`config.mk`:
```
export PLATFORM = asap7
export DESIGN_NAME = spi_slave_core
export DESIGN_NICKNAME = d
export VERILOG_FILES = /design/src/rtl/spi_pkg.sv /design/src/rtl/spi_sync_edge.sv /design/src/rtl/spi_slave_core.sv
export SDC_FILE = /design/constraint.sdc
export NUM_CORES = 1
export LEC_CHECK = 0
export BUFFER_PORTS_ARGS = -buffer_cell BUFx2_ASAP7_75t_R
export CORE_MARGIN = 1
export CORE_UTILIZATION = 50
export CORNER = TC
export CTS_BUF_LIST = BUFx16f_ASAP7_75t_R
export DETAILED_ROUTE_END_ITERATION = 7
export HOLD_SLACK_MARGIN = 8.0
export PLACE_DENSITY = 0.79
export SLEW_MARGIN = 20
export SYNTH_ARGS = -nofsm -noshare
export SYNTH_HDL_FRONTEND = slang
export SYNTH_SLANG_ARGS = --single-unit
```
`constraint.sdc`:
```
# times in ps, capacitances in fF
create_clock -name clk_i -period 330 [get_ports clk_i]
set_clock_uncertainty 5 [all_clocks]
set_input_delay 33 -clock clk_i [delete_from_list [all_inputs] [get_ports clk_i]]
set_output_delay 33 -clock clk_i [all_outputs]
set_load 1 [all_outputs]
```
`src/rtl/spi_pkg.sv`:
```
// Shared definitions for the SPI mode-0 slave: mode constants, default widths
// and the frame FSM encoding.
package spi_pkg;

  localparam int CPOL = 0;
  localparam int CPHA = 0;

  localparam int         DEFAULT_DATA_W    = 8;
  localparam logic [7:0] DEFAULT_IDLE_WORD = 8'hFF;

  typedef enum logic {
    IDLE  = 1'b0,
    SHIFT = 1'b1
  } spi_state_e;

endpackage

```
`src/rtl/spi_sync_edge.sv`:
```
// Multi-flop synchronizer plus one history flop; reports the synchronized
// level together with single-cycle rise and fall strobes.
module spi_sync_edge #(
  parameter int   SYNC_STAGES = 2,
  parameter logic RESET_VAL   = 1'b0
) (
  input  logic clk_i,
  input  logic rst_i,
  input  logic d_i,
  output logic level_o,
  output logic rise_o,
  output logic fall_o
);

  logic [SYNC_STAGES-1:0] sync_q;
  logic                   hist_q;

  always_ff @(posedge clk_i) begin
    if (rst_i) begin
      sync_q <= {SYNC_STAGES{RESET_VAL}};
      hist_q <= RESET_VAL;
    end else begin
      sync_q <= {sync_q[SYNC_STAGES-2:0], d_i};
      hist_q <= sync_q[SYNC_STAGES-1];
    end
  end

  assign level_o = sync_q[SYNC_STAGES-1];
  assign rise_o  = level_o & ~hist_q;
  assign fall_o  = ~level_o & hist_q;

endmodule

```
`src/rtl/spi_slave_core.sv`:
```
// SPI mode-0 slave endpoint, oversampled in the clk_i domain, with a
// single-entry TX buffer. Define SPI_SLAVE_OVERRUN_EN to add rx_overrun_o.
module spi_slave_core
  import spi_pkg::*;
#(
  parameter int                DATA_W      = DEFAULT_DATA_W,
  parameter int                SYNC_STAGES = 2,
  parameter logic [DATA_W-1:0] IDLE_WORD   = DATA_W'(DEFAULT_IDLE_WORD)
) (
  input  logic              clk_i,
  input  logic              rst_i,
  input  logic              spi_sclk_i,
  input  logic              spi_cs_i,
  input  logic              spi_mosi_i,
  output logic              spi_miso_o,
  output logic              spi_miso_oe_o,
  output logic [DATA_W-1:0] rx_data_o,
  output logic              rx_valid_o,
  input  logic              rx_ack_i,
  input  logic [DATA_W-1:0] tx_data_i,
  input  logic              tx_load_i,
  output logic              tx_ready_o,
`ifdef SPI_SLAVE_OVERRUN_EN
  output logic              rx_overrun_o,
`endif
  output logic              busy_o
);

  localparam int CNT_W   = $clog2(DATA_W + 1);
  localparam int FLUSH_W = $clog2(SYNC_STAGES + 2);

  spi_state_e        state_q, state_d;
  logic [CNT_W-1:0]  bit_cnt_q;
  logic [DATA_W-1:0] shift_reg_q, rx_shift_q, tx_buf_q;
  logic              tx_full_q, word_done_q, armed_q;
  logic [FLUSH_W-1:0] flush_cnt_q;

  logic sclk_level_unused, sclk_rise, sclk_fall;
  logic cs_level, cs_rise, cs_fall;
  logic mosi_level, mosi_rise_unused, mosi_fall_unused;
  logic cs_start, load_now, flushed;
  logic [DATA_W-1:0] reload_word;

  spi_sync_edge #(.SYNC_STAGES(SYNC_STAGES), .RESET_VAL(1'b0)) u_sclk_sync (
    .clk_i(clk_i), .rst_i(rst_i), .d_i(spi_sclk_i),
    .level_o(sclk_level_unused), .rise_o(sclk_rise), .fall_o(sclk_fall)
  );

  spi_sync_edge #(.SYNC_STAGES(SYNC_STAGES), .RESET_VAL(1'b1)) u_cs_sync (
    .clk_i(clk_i), .rst_i(rst_i), .d_i(spi_cs_i),
    .level_o(cs_level), .rise_o(cs_rise), .fall_o(cs_fall)
  );

  spi_sync_edge #(.SYNC_STAGES(SYNC_STAGES), .RESET_VAL(1'b0)) u_mosi_sync (
    .clk_i(clk_i), .rst_i(rst_i), .d_i(spi_mosi_i),
    .level_o(mosi_level), .rise_o(mosi_rise_unused), .fall_o(mosi_fall_unused)
  );

  // A frame may only start after CS has been seen high through a flushed
  // synchronizer, so a CS held low across reset never opens a frame.
  assign flushed = (flush_cnt_q == FLUSH_W'(SYNC_STAGES + 1));

  always_ff @(posedge clk_i) begin
    if (rst_i) begin
      flush_cnt_q <= '0;
      armed_q     <= 1'b0;
    end else if (!flushed) begin
      flush_cnt_q <= flush_cnt_q + 1'b1;
    end else if (cs_level) begin
      armed_q <= 1'b1;
    end
  end

  assign cs_start    = cs_fall & armed_q;
  assign reload_word = tx_full_q ? tx_buf_q : IDLE_WORD;
  assign load_now    = ((state_q == IDLE) && cs_start) ||
                       ((state_q == SHIFT) && sclk_fall && (bit_cnt_q == CNT_W'(DATA_W)));

  always_ff @(posedge clk_i) begin
    if (rst_i) state_q <= IDLE;
    else       state_q <= state_d;
  end

  always_comb begin
    state_d = state_q;
    case (state_q)
      IDLE:    if (cs_start) state_d = SHIFT;
      SHIFT:   if (cs_rise)  state_d = IDLE;
      default: state_d = IDLE;
    endcase
  end

  always_comb begin
    busy_o        = (state_q == SHIFT);
    spi_miso_oe_o = (state_q == SHIFT);
    spi_miso_o    = (state_q == SHIFT) ? shift_reg_q[DATA_W-1] : 1'b1;
  end

  always_ff @(posedge clk_i) begin
    if (rst_i) begin
      shift_reg_q <= '0;
      rx_shift_q  <= '0;
      bit_cnt_q   <= '0;
      word_done_q <= 1'b0;
    end else begin
      word_done_q <= 1'b0;
      if (load_now) begin
        shift_reg_q <= reload_word;
        bit_cnt_q   <= '0;
      end else if (state_q == SHIFT) begin
        if (sclk_rise) begin
          rx_shift_q  <= {rx_shift_q[DATA_W-2:0], mosi_level};
          bit_cnt_q   <= bit_cnt_q + 1'b1;
          word_done_q <= (bit_cnt_q == CNT_W'(DATA_W - 1));
        end else if (sclk_fall) begin
          shift_reg_q <= {shift_reg_q[DATA_W-2:0], 1'b0};
        end
      end
    end
  end

  // A reload empties the buffer; a load accepted in the same cycle refills it.
  always_ff @(posedge clk_i) begin
    if (rst_i) begin
      tx_full_q <= 1'b0;
      tx_buf_q  <= '0;
    end else begin
      if (load_now) tx_full_q <= 1'b0;
      if (tx_load_i && !tx_full_q) begin
        tx_buf_q  <= tx_data_i;
        tx_full_q <= 1'b1;
      end
    end
  end

  assign tx_ready_o = ~tx_full_q;

  always_ff @(posedge clk_i) begin
    if (rst_i) begin
      rx_data_o  <= '0;
      rx_valid_o <= 1'b0;
    end else if (word_done_q) begin
      rx_data_o  <= rx_shift_q;
      rx_valid_o <= 1'b1;
    end else if (rx_ack_i) begin
      rx_valid_o <= 1'b0;
    end
  end

`ifdef SPI_SLAVE_OVERRUN_EN
  always_ff @(posedge clk_i) begin
    if (rst_i)                                 rx_overrun_o <= 1'b0;
    else if (rx_ack_i)                         rx_overrun_o <= 1'b0;
    else if (word_done_q && rx_valid_o)        rx_overrun_o <= 1'b1;
  end
`endif

endmodule

```
* Yosys cells after proc, flatten, opt, wreduce, memory -nomap -nowiden *
Cells that the tools add are included.

cells by class
  equality and inequality tests = 4
  reduce and logical (&&, ||, !) cells = 16
  bitwise logic cells = 13
  add/subtract/negate cells = 2
  multiplexer cells = 13

operators with widths
  kind                                                   number
  two-way mux 8 bit                                      5
  NOT 1 bit                                              8
  nonzero test 2 bit                                     4
  two-way mux 1 bit                                      7
  AND reduction 3 bit                                    2
  AND 1 bit                                              5
  adder 4 x 1 -> 4 bit, second input constant            1
  == test 4 x 3 -> 1 bit, second input constant          1
  == test 4 bit, second input constant                   1
  logical AND 1 bit                                      4
  AND reduction 2 bit                                    2
  OR reduction 4 bit                                     1
  adder 2 x 1 -> 2 bit, second input constant            1
  == test 2 bit, second input constant                   1
  inequality test 2 x 1 -> 1 bit, second input constant  1
  case mux 1 bit (2 select lines)                        1
  OR reduction 2 bit                                     1
  zero test 1 bit                                        1
  logical OR 1 bit                                       1

word-level totals
  flip-flop bits (word level) = 51
  bits of input ports = 15
  output and inout bits = 13

* Depth between registers and ports, before layout *
Gate-level depths: netlist of the first run.

  depth in word-level cells = 7
  depth in mapped cells = 7

* Cells and area by module *
A second synthesis of the first run with hierarchy kept.

unflattened totals
  cells, all modules = 233
  area total of the unflattened synthesis = 31.959 um2

by module, submodules not included
  module          area an instance (um2)  cells each  seq. area each (um2)  instances
  spi_slave_core  27.454                  203         12.539                1
  spi_sync_edge   1.502                   10          0.875                 3

* Worst setup path before layout of the first run *
OpenSTA, ideal clock, no wires.

  kind = flip-flop to flip-flop
  start point = register u_cs_sync.sync_q[1]
  end point = register shift_reg_q[4]
  arrival = 205.3 ps
  library setup time = 21.4 ps
  path slack = 98.3 ps
  stages on the path, launching flop included = 7
  buffers on the path = 2
  clock period less this slack = 231.7 ps
  cells stage by stage = DFFHQNx1 > AND4x2 > BUFx6f > AO21x1 > BUFx6f > OR3x1 > NAND3x1

on the way
  cells in the longest elaborated chain, start to end = 7

RTL lines
  item                                                                                   line                   source
  from (decl)                                                                            spi_sync_edge.sv:15    logic [SYNC_STAGES-1:0] sync_q;
  from (signal assigned)                                                                 spi_sync_edge.sv:20    sync_q <= {SYNC_STAGES{RESET_VAL}};
  from (signal assigned)                                                                 spi_sync_edge.sv:23    sync_q <= {sync_q[SYNC_STAGES-2:0], d_i};
  NOT 1 bit (*)                                                                          spi_sync_edge.sv:30    assign fall_o = ~level_o & hist_q;
  AND 1 bit (*)                                                                          spi_sync_edge.sv:30
  AND 1 bit (*)                                                                          spi_slave_core.sv:74   assign cs_start = cs_fall & armed_q;
  logical AND 1 bit (*)                                                                  spi_slave_core.sv:76   assign load_now = ((state_q == IDLE) && cs_start) ||
  logical OR 1 bit (*)                                                                   spi_slave_core.sv:76
  inequality test 2 x 1 -> 1 bit (no source line) or nonzero test 2 bit (tied branches)  --
  AND reduction 3 bit (no source line)                                                   --
  to (signal assigned)                                                                   spi_slave_core.sv:108  shift_reg_q <= reload_word;
  to (signal assigned)                                                                   spi_slave_core.sv:116  shift_reg_q <= {shift_reg_q[DATA_W-2:0], 1'b0};
  to (decl)                                                                              spi_slave_core.sv:34   logic [DATA_W-1:0] shift_reg_q, rx_shift_q, tx_buf_q;

Every way passes the cells marked *; elsewhere a longest branch is shown, timed or not.
A chain may end at the register's enable or synchronous reset.

* Final worst setup path of the first run *
  start point = register armed_q
  end point = register shift_reg_q[0]

on the way
  cells in the longest elaborated chain, start to end = 5

RTL lines
  item                                                                                   line                  source
  from (decl)                                                                            spi_slave_core.sv:35  logic tx_full_q, word_done_q, armed_q;
  from (signal assigned)                                                                 spi_slave_core.sv:66  armed_q <= 1'b0;
  from (signal assigned)                                                                 spi_slave_core.sv:70  armed_q <= 1'b1;
  AND 1 bit (*)                                                                          spi_slave_core.sv:74
  logical AND 1 bit (*)                                                                  spi_slave_core.sv:76
  logical OR 1 bit (*)                                                                   spi_slave_core.sv:76
  inequality test 2 x 1 -> 1 bit (no source line) or nonzero test 2 bit (tied branches)  --
  AND reduction 3 bit (no source line)                                                   --

Marks and branches as above.

==> impl_metrics.json, run 1 <==
{
  "status": "completed",
  "setup_violations": 0,
  "wl_per_cell_um": 1.46,
  "p_leak_uw": 0.0332,
  "stdcell_count": 298,
  "slowest_stage": "DFFHQNx1",
  "dieWidth_um": 9.74,
  "m4_usage_pct": 2.61,
  "slew_headroom_pct": 55.9,
  "nFillCells": 298,
  "initial_core_util_pct": 51.7,
  "first_global_vias": 1655,
  "syn_inst": 216,
  "gr-usage-all-layers_pct": 5.95,
  "rows": 28,
  "diodes": 0,
  "cts_buffer_depth": 2,
  "power_frac_comb_pct": 4.7,
  "synth_area_sq_um": 30.0,
  "finalHoldViolCount": 0,
  "nets": 256,
  "swShare_pct": 21.1,
  "holdCritPathClass": "primary input to flip-flop",
  "critical_path_class": "flip-flop to flip-flop",
  "die-area_sq_um": 94.9,
  "p_switching_uw": 87.9,
  "clkPwrFrac_pct": 48.8,
  "num_vias": 1822,
  "synth-main-ff-cell": "DFFHQNx1",
  "ios": 28,
  "top_usage_layer": "M2",
  "grt_max_degree": 22,
  "clkSinkCount": 51,
  "path_cells": "INVx2, AND4x2, AO21x1, OA211x2, OA21x2",
  "start_kind": "flip-flop",
  "grt_use_m2_pct": 13.0,
  "syn_to_final_growth_pct": 16.4,
  "rsz0062_at_grt": "false",
  "async_flop_share_pct": 0,
  "cts_inserted_buffers": 5,
  "pwr-share-seq_pct": 46.5,
  "postSynthAreaPerCell_sq_um": 0.139,
  "synth-seq-area-share_pct": 49.6,
  "peakVddDrop_mv": 3.57,
  "p_int_uw": 329,
  "wl_um": 435,
  "core_region_area_sq_um": 58.0,
  "viasPerCell": 6.11,
  "max_freq_ghz": 3.82,
  "ant_nets": 0,
  "hpwl_um": 301,
  "r2r_slack_ps": 68,
  "drcViolationCount": 0,
  "firstDrtPassIters": 3,
  "die_h_um": 9.74,
  "ys_types": 26,
  "cp.arrival_ps": 285,
  "path_max_fanout": 11,
  "drtIter0Drc": 64,
  "period_minus_slack_ps": 262,
  "place.gp.congestion": 0.491,
  "worst_ep_required_time_ps": 353,
  "htree_levels": 2,
  "grt_overflow_total": 0,
  "synth_nets": 231,
  "final.setup.tns_ps": 0,
  "postCtsSetupRepairBufs": 0,
  "tightest_slew_ps": 141,
  "post-place-cells": 288,
  "period_share_pct": 79.4,
  "p_per_area_mw_per_mm2": 12000,
  "grtUsagem3_pct": 10.8,
  "maxCapViolCount": 0,
  "synth_warnings": 1,
  "cts_tree": "done",
  "clk_pin_slew_ps": 12,
  "grt_pass1_wl_um": 735,
  "end_kind": "flip-flop",
  "ys_ff_latch": 51,
  "clk_latency_ps": 41,
  "cpPeakStageDelay_ps": 59,
  "placement.io_buffers": 27,
  "slew_violations": 0,
  "drive_gt1_share_pct": 36.8,
  "clockRootBuffer": "BUFx16f"
}
-- worst max-delay path: cells and delay by family (launching register included) --
| family | cells | cell delay, ps |
|---|---|---|
| flops | 1 | 59 |
| simple gates | 1 | 53 |
| compound gates | 3 | 118 |
| buf+inv | 1 | 13 |
-- flip-flops by register name, summed over array words and instances (netlist names), 4 cells and up --
register,count
bit_cnt_q,4
rx_data_o,8
rx_shift_q,8
shift_reg_q,8
tx_buf_q,8
-- logic make-up (layout without fill, tap and decap cells) --
kind of cell	after synthesis	after routing	share of synthesized area (%)
buffers and inverters	41	67	7.98
xor gates and xnor gates	2	2	1.12
AOI/OAI and AO/OA	53	53	19.7
and+or+nand+nor	69	69	21.6
DFF	51	51	49.6
-- stage by stage --
step                      cell area, sq um  hold WS (ps)  total power, uW  utilization, %  setup WS [ps]
after CTS                             34.9          9.65              419            60.2           69.2
after global routing                  34.9          8.68              425            60.2           61.1
after floorplan                       30.0          34.0              214               -           98.3
after global placement                32.6          41.1              218            56.2           69.5
after detailed placement              32.6          42.2              218            56.2           66.6
final                                 34.9          10.2              417            60.2           68.1
-- worst paths after layout --
| kind | from | to | depth (start not counted) |
|---|---|---|---|
| worst max-delay path | armed_q | shift_reg_q[0] | 5 |
| worst min-delay path | spi_cs_i | u_cs_sync.sync_q[0] | 2 |
| worst max register to register | armed_q | shift_reg_q[0] | 5 |
| worst min register to register | u_cs_sync.sync_q[0] | u_cs_sync.sync_q[1] | 1 |
-- layer usage --
metal | wire length (um) | up-vias | part of all wire (%)
M1 | - | 768 | -
M2 | 183 | 962 | 42
M3 | 201 | 70 | 46
M4 | 29 | 22 | 6.7
M5 | 21 | 0 | 4.8
M6 | 0 | 0 | 0
M7 | 0 | - | 0
-- cell type report --
type | instances | area [sq um] | share of cell area [%]
clock buffers | 6 | 1.92 | 5.52
inverters | 28 | 1.25 | 3.60
clock inverters | 2 | 0.204 | 0.585
repair buffers | 31 | 2.29 | 6.56
well taps | 56 | 1.63 | 4.68
flip-flops and latches | 51 | 14.9 | 42.6
multi-input cells | 124 | 12.7 | 36.4
-- power by group through the flow --
| stage | sequential (uW) | combinational (uW) | clock [uW] |
|---|---|---|---|
| 2_1_floorplan | 198 | 15.3 | 0 |
| 3_3_place_gp | 199 | 19.2 | 0 |
| 3_5_place_dp | 199 | 19.5 | 0 |
| 4_1_cts | 194 | 19.9 | 205 |
| 5_1_grt | 194 | 21.0 | 210 |
| 6_report | 194 | 19.8 | 203 |
-- cell usage after synthesis (2+ instances only) --
library cell	n	area [sq um]
AND2x2	7	0.612
AND3x1	3	0.262
AND4x2	2	0.233
AO21x1	8	0.700
AOI21x1	4	0.467
BUFx2	8	0.583
BUFx3	3	0.262
BUFx6f	2	0.292
DFFHQNx1	51	14.9
INVx1	26	1.14
INVx2	2	0.117
NAND2x1	29	2.54
NAND3x1	2	0.321
NOR2x1	6	0.525
OA211x2	30	3.50
OA21x2	4	0.408
OAI21x1	6	0.700
OR3x1	11	0.962
OR4x1	5	0.510
-- cell usage in the layout (no fill, tap or decap) --
master	n
DFFHQNx1	51
OA211x2	30
NAND2x1	29
BUFx2	29
INVx1	26
OR3x1	11
AO21x1	8
AND2x2	7
NOR2x1	6
OAI21x1	6
BUFx16f	6
OR4x1	5
OA21x2	4
AOI21x1	4
AND3x1	3
INVx2	2
AND4x2	2
NAND3x1	2
INVx5	2
BUFx3	2
AO22x1	1
NOR2x2	1
XNOR2x1	1
NAND2x2	1
OR2x4	1
XNOR2x2	1
OR2x2	1
-- what timing repair did --
item                                    in CTS  in global routing
hold buffers                                 2                  0
endpoints found under the hold margin        2                  0
resized for setup                            0                  0
endpoints found under the setup margin       0                  0
Note: power is estimated with default switching activity, not from simulation.
==> run 2: changes to the inputs <==
Settings changed: ABC_AREA from default to 1, PLACE_DENSITY 0.79 to 0.78.
Clock period 330 ps to 260 ps, I/O delays scaled along.
==> run 2 against run 1 <==
Compared with the run above: first-iteration DRC count shrank 42%; final cell count grew 12%; routed wire length grew 9.4%; core utilization grew 0.98 points; die area grew 7.8%; worst hold slack gained 1.4 ps; combinational power grew 82%.
==> impl_metrics.json, run 2 <==
{
  "status": "completed",
  "initial_core_util_pct": 52.3,
  "wl_per_cell_um": 1.42,
  "ios": 28,
  "nFillCells": 331,
  "ys_top_cells_by_area": "DFFHQNx1 45%, NAND2x1 8.2%, AOI21x1 6.7%",
  "final.setup.tns_ps": 0,
  "synth-main-ff-cell": "DFFHQNx1",
  "end_kind": "flip-flop",
  "syn_to_final_growth_pct": 17.0,
  "critical_path_class": "flip-flop to flip-flop",
  "synth-seq-area-share_pct": 45.2,
  "drtIter0Drc": 37,
  "slew_headroom_pct": 70.3,
  "grt_pass1_wl_um": 827,
  "postPlaceCellArea_sq_um": 36.5,
  "postCtsSetupRepairBufs": 0,
  "yosys.area.top_type_share_pct": 45.2,
  "wl_um": 476,
  "p_per_area_mw_per_mm2": 13200,
  "tightest_slew_ps": 95.1,
  "yosysMostFrequentCell": "DFFHQNx1",
  "drive_gt1_share_pct": 38.3,
  "layout_common_cells": "51 x DFFHQNx1, 36 x INVx1, 31 x NAND2x1, 30 x BUFx2, 21 x OA21x2",
  "peakVddDrop_mv": 5.10,
  "period_share_pct": 92.6,
  "period_minus_slack_ps": 241,
  "synth_comb_area_leader": "compound AO/OA/AOI/OAI gates",
  "p_leak_uw": 0.0362,
  "path_max_fanout": 8,
  "clockRootBuffer": "BUFx16f",
  "dieWidth_um": 10.1,
  "placement.io_buffers": 27,
  "synthSimpleGateAreaFrac_pct": 22.3,
  "ant_nets": 0,
  "synth_nets": 257,
  "start_kind": "flip-flop",
  "synth_area_sq_um": 32.9,
  "gr-usage-all-layers_pct": 6.32,
  "cts_inserted_buffers": 5,
  "postSynthAreaPerCell_sq_um": 0.136,
  "clk_pin_slew_ps": 12,
  "synth_common_cells": "51 x DFFHQNx1, 35 x INVx1, 31 x NAND2x1",
  "synth_warnings": 1,
  "htree_levels": 2,
  "clk_latency_ps": 41,
  "async_flop_share_pct": 0,
  "rsz0062_at_grt": "false",
  "diodes": 0,
  "synth_adder_area_share_pct": 0,
  "viasPerCell": 5.85,
  "rows": 29,
  "hpwl_um": 364,
  "setup_violations": 0,
  "ys_ff_latch": 51,
  "cp.arrival_ps": 260,
  "design_area_sq_um": 38.5,
  "synth_area_leader_cell": "DFFHQNx1",
  "final_common_cell": "DFFHQNx1",
  "ys_types": 27,
  "nets": 291,
  "cts_buffer_depth": 2,
  "finalHoldViolCount": 0,
  "max_freq_ghz": 4.15,
  "die_h_um": 10.1,
  "die-area_sq_um": 102,
  "grt_overflow_total": 0,
  "grt_max_degree": 24,
  "num_vias": 1959,
  "place.gp.congestion": 0.522,
  "clkSinkCount": 51,
  "worst_ep_required_time_ps": 279,
  "core_region_area_sq_um": 63.0,
  "drcViolationCount": 0,
  "first_global_vias": 1942,
  "synth-xor-area-share_pct": 1.95,
  "synth_compound_area_share_pct": 22.8,
  "syn_inst": 242,
  "firstDrtPassIters": 2,
  "cts_tree": "done",
  "slew_violations": 0,
  "holdCritPathClass": "primary input to flip-flop",
  "maxCapViolCount": 0
}
==> run 2: layout make-up <==
| type | count | area (sq um) | share of cell area, % |
|---|---|---|---|
| Clock inverter | 3 | 0.204 | 0.530 |
| Inverter | 38 | 1.72 | 4.47 |
| Multi-Input combinational cell | 142 | 15.5 | 40.2 |
| Timing Repair Buffer | 38 | 2.95 | 7.65 |
| Sequential cell | 51 | 14.9 | 38.6 |
| Clock buffer | 5 | 1.60 | 4.16 |
| Tap cell | 58 | 1.69 | 4.39 |
==> run 2: critical path, stage by stage, from the launching register on <==
cell	delay, ps
DFFHQNx1	75
NAND2x2	26
NOR2x2	31
NOR2x2	34
OAI21x1	32
OAI22x1	19
==> run 2: stage by stage <==
step	power [uW]	worst slack, ps	utilization (%)	hold WS [ps]	cells
5_1_grt	522	12.2	61.1	10.4	335
6_report	510	19.1	61.1	11.6	335
3_5_place_dp	291	19.4	57.9	43.6	324
2_1_floorplan	283	28.7	-	28.1	242
3_3_place_gp	291	24.6	57.9	43.9	324
4_1_cts	513	20.2	61.1	12.3	335
==> run 2: power breakdown <==
part,leakage [uW],switching (uW),internal [uW],total (uW)
logic,0.0222,18.5,17.6,36.1
clock network,0.00276,87.9,137,225
registers,0.0113,6.51,243,249
==> run 2: kinds of logic (layout without fill, tap and decap cells) <==
| family | count (synthesis) | in the layout |
|---|---|---|
| simple gates | 71 | 71 |
| xor+xnor | 4 | 4 |
| compound gates | 67 | 67 |
| flops | 51 | 51 |
| buf+inv | 49 | 84 |
==> run 2: path summary, 6_finish.rpt <==
check	to	depth (start not counted)	slack (ps)	from
worst max-delay path	tx_full_q	5	19	busy_o
worst min register to register	u_mosi_sync.sync_q[1]	1	45	u_mosi_sync.sync_q[0]
worst min-delay path	rx_valid_o	3	12	rx_ack_i
worst max register to register	tx_full_q	5	19	busy_o
==> run 2: timing repair <==
item                      4_1_cts  5_1_grt
gates resized for setup         0        0
hold buffers                    3        0
hold endpoints to repair        3        0
==> run 2: metal layers <==
metal	track usage (%)	part of all wire [%]	vias up	wire, um
M5	1.99	3.4	0	16
M2	15.0	45	1030	214
M3	11.4	45	68	214
M1	-	-	842	-
M6	0	0	0	0
M4	2.51	6.5	19	31
M7	0	0	-	0
==> run 3: changes to the inputs <==
Settings changed: PLACE_DENSITY 0.78 to default, PLACE_DENSITY_LB_ADDON from default to 0.25.
==> run 3 against run 2 <==
Compared with the run above: register-to-register slack gained 3 ps; cell area grew 1.5%; worst hold slack barely moved; clock-buffer cell count grew 2; via count up 0.41%; core utilization is 0.93 points higher; critical path depth unchanged; die area unchanged; sequential power about the same.
==> impl_metrics.json, run 3 (synthesis results as in run 2) <==
{
  "grt_max_degree": 21,
  "core_region_area_sq_um": 63.0,
  "ios": 28,
  "firstDrtPassIters": 4,
  "r2r_slack_ps": 22,
  "gr-usage-all-layers_pct": 6.00,
  "first_global_vias": 1922,
  "end_kind": "flip-flop",
  "hold_buffers": 3,
  "dieWidth_um": 10.1,
  "clkSinkCount": 51,
  "worst_ep_required_time_ps": 280,
  "cts_buffer_depth": 2,
  "worstSetupEndpoint": "tx_full_q",
  "post-route-util_pct": 62.1,
  "m2Wirelength_um": 214,
  "peakVddDrop_mv": 4.66,
  "regToRegStartpoint": "busy_o",
  "rr_endpoint": "tx_full_q",
  "ant_nets": 0,
  "htree_levels": 2,
  "grt_use_m2_pct": 14.0,
  "num_vias": 1967,
  "wl_m4_um": 29,
  "holdCritPathClass": "primary input to flip-flop",
  "postCtsSetupRepairBufs": 0,
  "tightest_slew_ps": 86.4,
  "wl_um": 461,
  "viasPerCell": 5.85,
  "start_kind": "flip-flop",
  "die-area_sq_um": 102,
  "drcViolationCount": 0,
  "hpwl_um": 346,
  "nets": 292,
  "finalHoldViolCount": 0,
  "initial_core_util_pct": 52.3,
  "min_from": "tx_data_i[7]",
  "grt_overflow_total": 0,
  "clockRootBuffer": "BUFx16f",
  "cp.arrival_ps": 257,
  "drive_gt1_share_pct": 38.8,
  "cts_tree": "done",
  "maxCapViolCount": 0,
  "critical_path_class": "flip-flop to flip-flop",
  "wl_per_cell_um": 1.37,
  "nFillCells": 341,
  "grtUsagem3_pct": 11.1,
  "clk_pin_slew_ps": 13,
  "final_common_cell": "DFFHQNx1",
  "die_h_um": 10.1,
  "slew_headroom_pct": 73.0,
  "drtIter0Drc": 21,
  "placement.io_buffers": 27,
  "m3_length_um": 205,
  "p_per_area_mw_per_mm2": 14400,
  "setup_violations": 0,
  "diodes": 0,
  "rows": 29,
  "syn_to_final_growth_pct": 18.8,
  "cts_resized": 0,
  "grt_pass1_wl_um": 793,
  "top_usage_layer": "M2",
  "clk_latency_ps": 41,
  "m4_usage_pct": 2.39,
  "period_share_pct": 91.4,
  "r2r_cells": 5,
  "p_leak_uw": 0.0373,
  "cts_inserted_buffers": 5,
  "path_max_fanout": 8,
  "period_minus_slack_ps": 238,
  "crit_start": "busy_o",
  "final.setup.tns_ps": 0,
  "slew_violations": 0,
  "layout_common_cells": "51 x DFFHQNx1, 35 x INVx1, 31 x NAND2x1, 30 x BUFx2, 21 x OA21x2",
  "place.gp.congestion": 0.518,
  "max_freq_ghz": 4.21,
  "status": "completed",
  "rsz0062_at_grt": "false"
}
[run 3: cell count changes in the layout (fill, tap and decap cells not counted), sizes merged]
cell	change
BUF	+3
INV	-2
[run 3: worst max-delay path, stage by stage (launching register included)]
cell and delay, ps:
DFFHQNx1 75, NAND2x2 27, NOR2x2 30, NOR2x2 34, OAI21x1 31, OAI22x1 17
[run 3: metal layers]
metal / vias up / share of wire, %
M2: 1037 / 46
M4: 17 / 6.3
M7: - / 0
M1: 844 / -
M5: 0 / 2.6
M3: 69 / 44
M6: 0 / 0
[run 3: power by group]
group / total [uW] / switching [uW] / internal (uW)
logic: 36.2 / 18.6 / 17.6
clock network: 276 / 90.2 / 186
registers: 249 / 6.31 / 243
total: 562 / 115 / 446
[run 3: area by class of cell]
class,count,area (sq um),share of cell area [%]
Tap cell,58,1.69,4.33
Clock buffer,7,2.25,5.74
Multi-Input combinational cell,142,15.5,39.6
Inverter,38,1.72,4.40
Timing Repair Buffer,39,3.03,7.76
Sequential cell,51,14.9,38.0
Clock inverter,1,0.0583,0.149
[run 3: worst min path at each step]
| stage | endpoint | slack, ps | cells past startpoint |
|---|---|---|---|
| final | tx_buf_q[7] | 12 | 2 |
| after global routing | rx_valid_o | 12 | 3 |
| after CTS | rx_valid_o | 12 | 3 |
| after detailed placement | u_mosi_sync.sync_q[1] | 45 | 1 |
| after global placement | u_mosi_sync.sync_q[1] | 44 | 1 |
| after floorplan | u_mosi_sync.sync_q[0] | 28 | 1 |
[run 3: through the flow]
stage / power, uW / hold slack (ps) / worst slack, ps / instance area [sq um] / cells
after floorplan: 283 / 28.1 / 28.7 / 32.9 / 242
after global placement: 290 / 44.2 / 24.9 / 36.6 / 325
after detailed placement: 291 / 45.0 / 22.0 / 36.6 / 325
after CTS: 564 / 11.5 / 22.7 / 39.1 / 336
after global routing: 572 / 11.5 / 11.9 / 39.1 / 336
final: 562 / 11.6 / 22.5 / 39.1 / 336
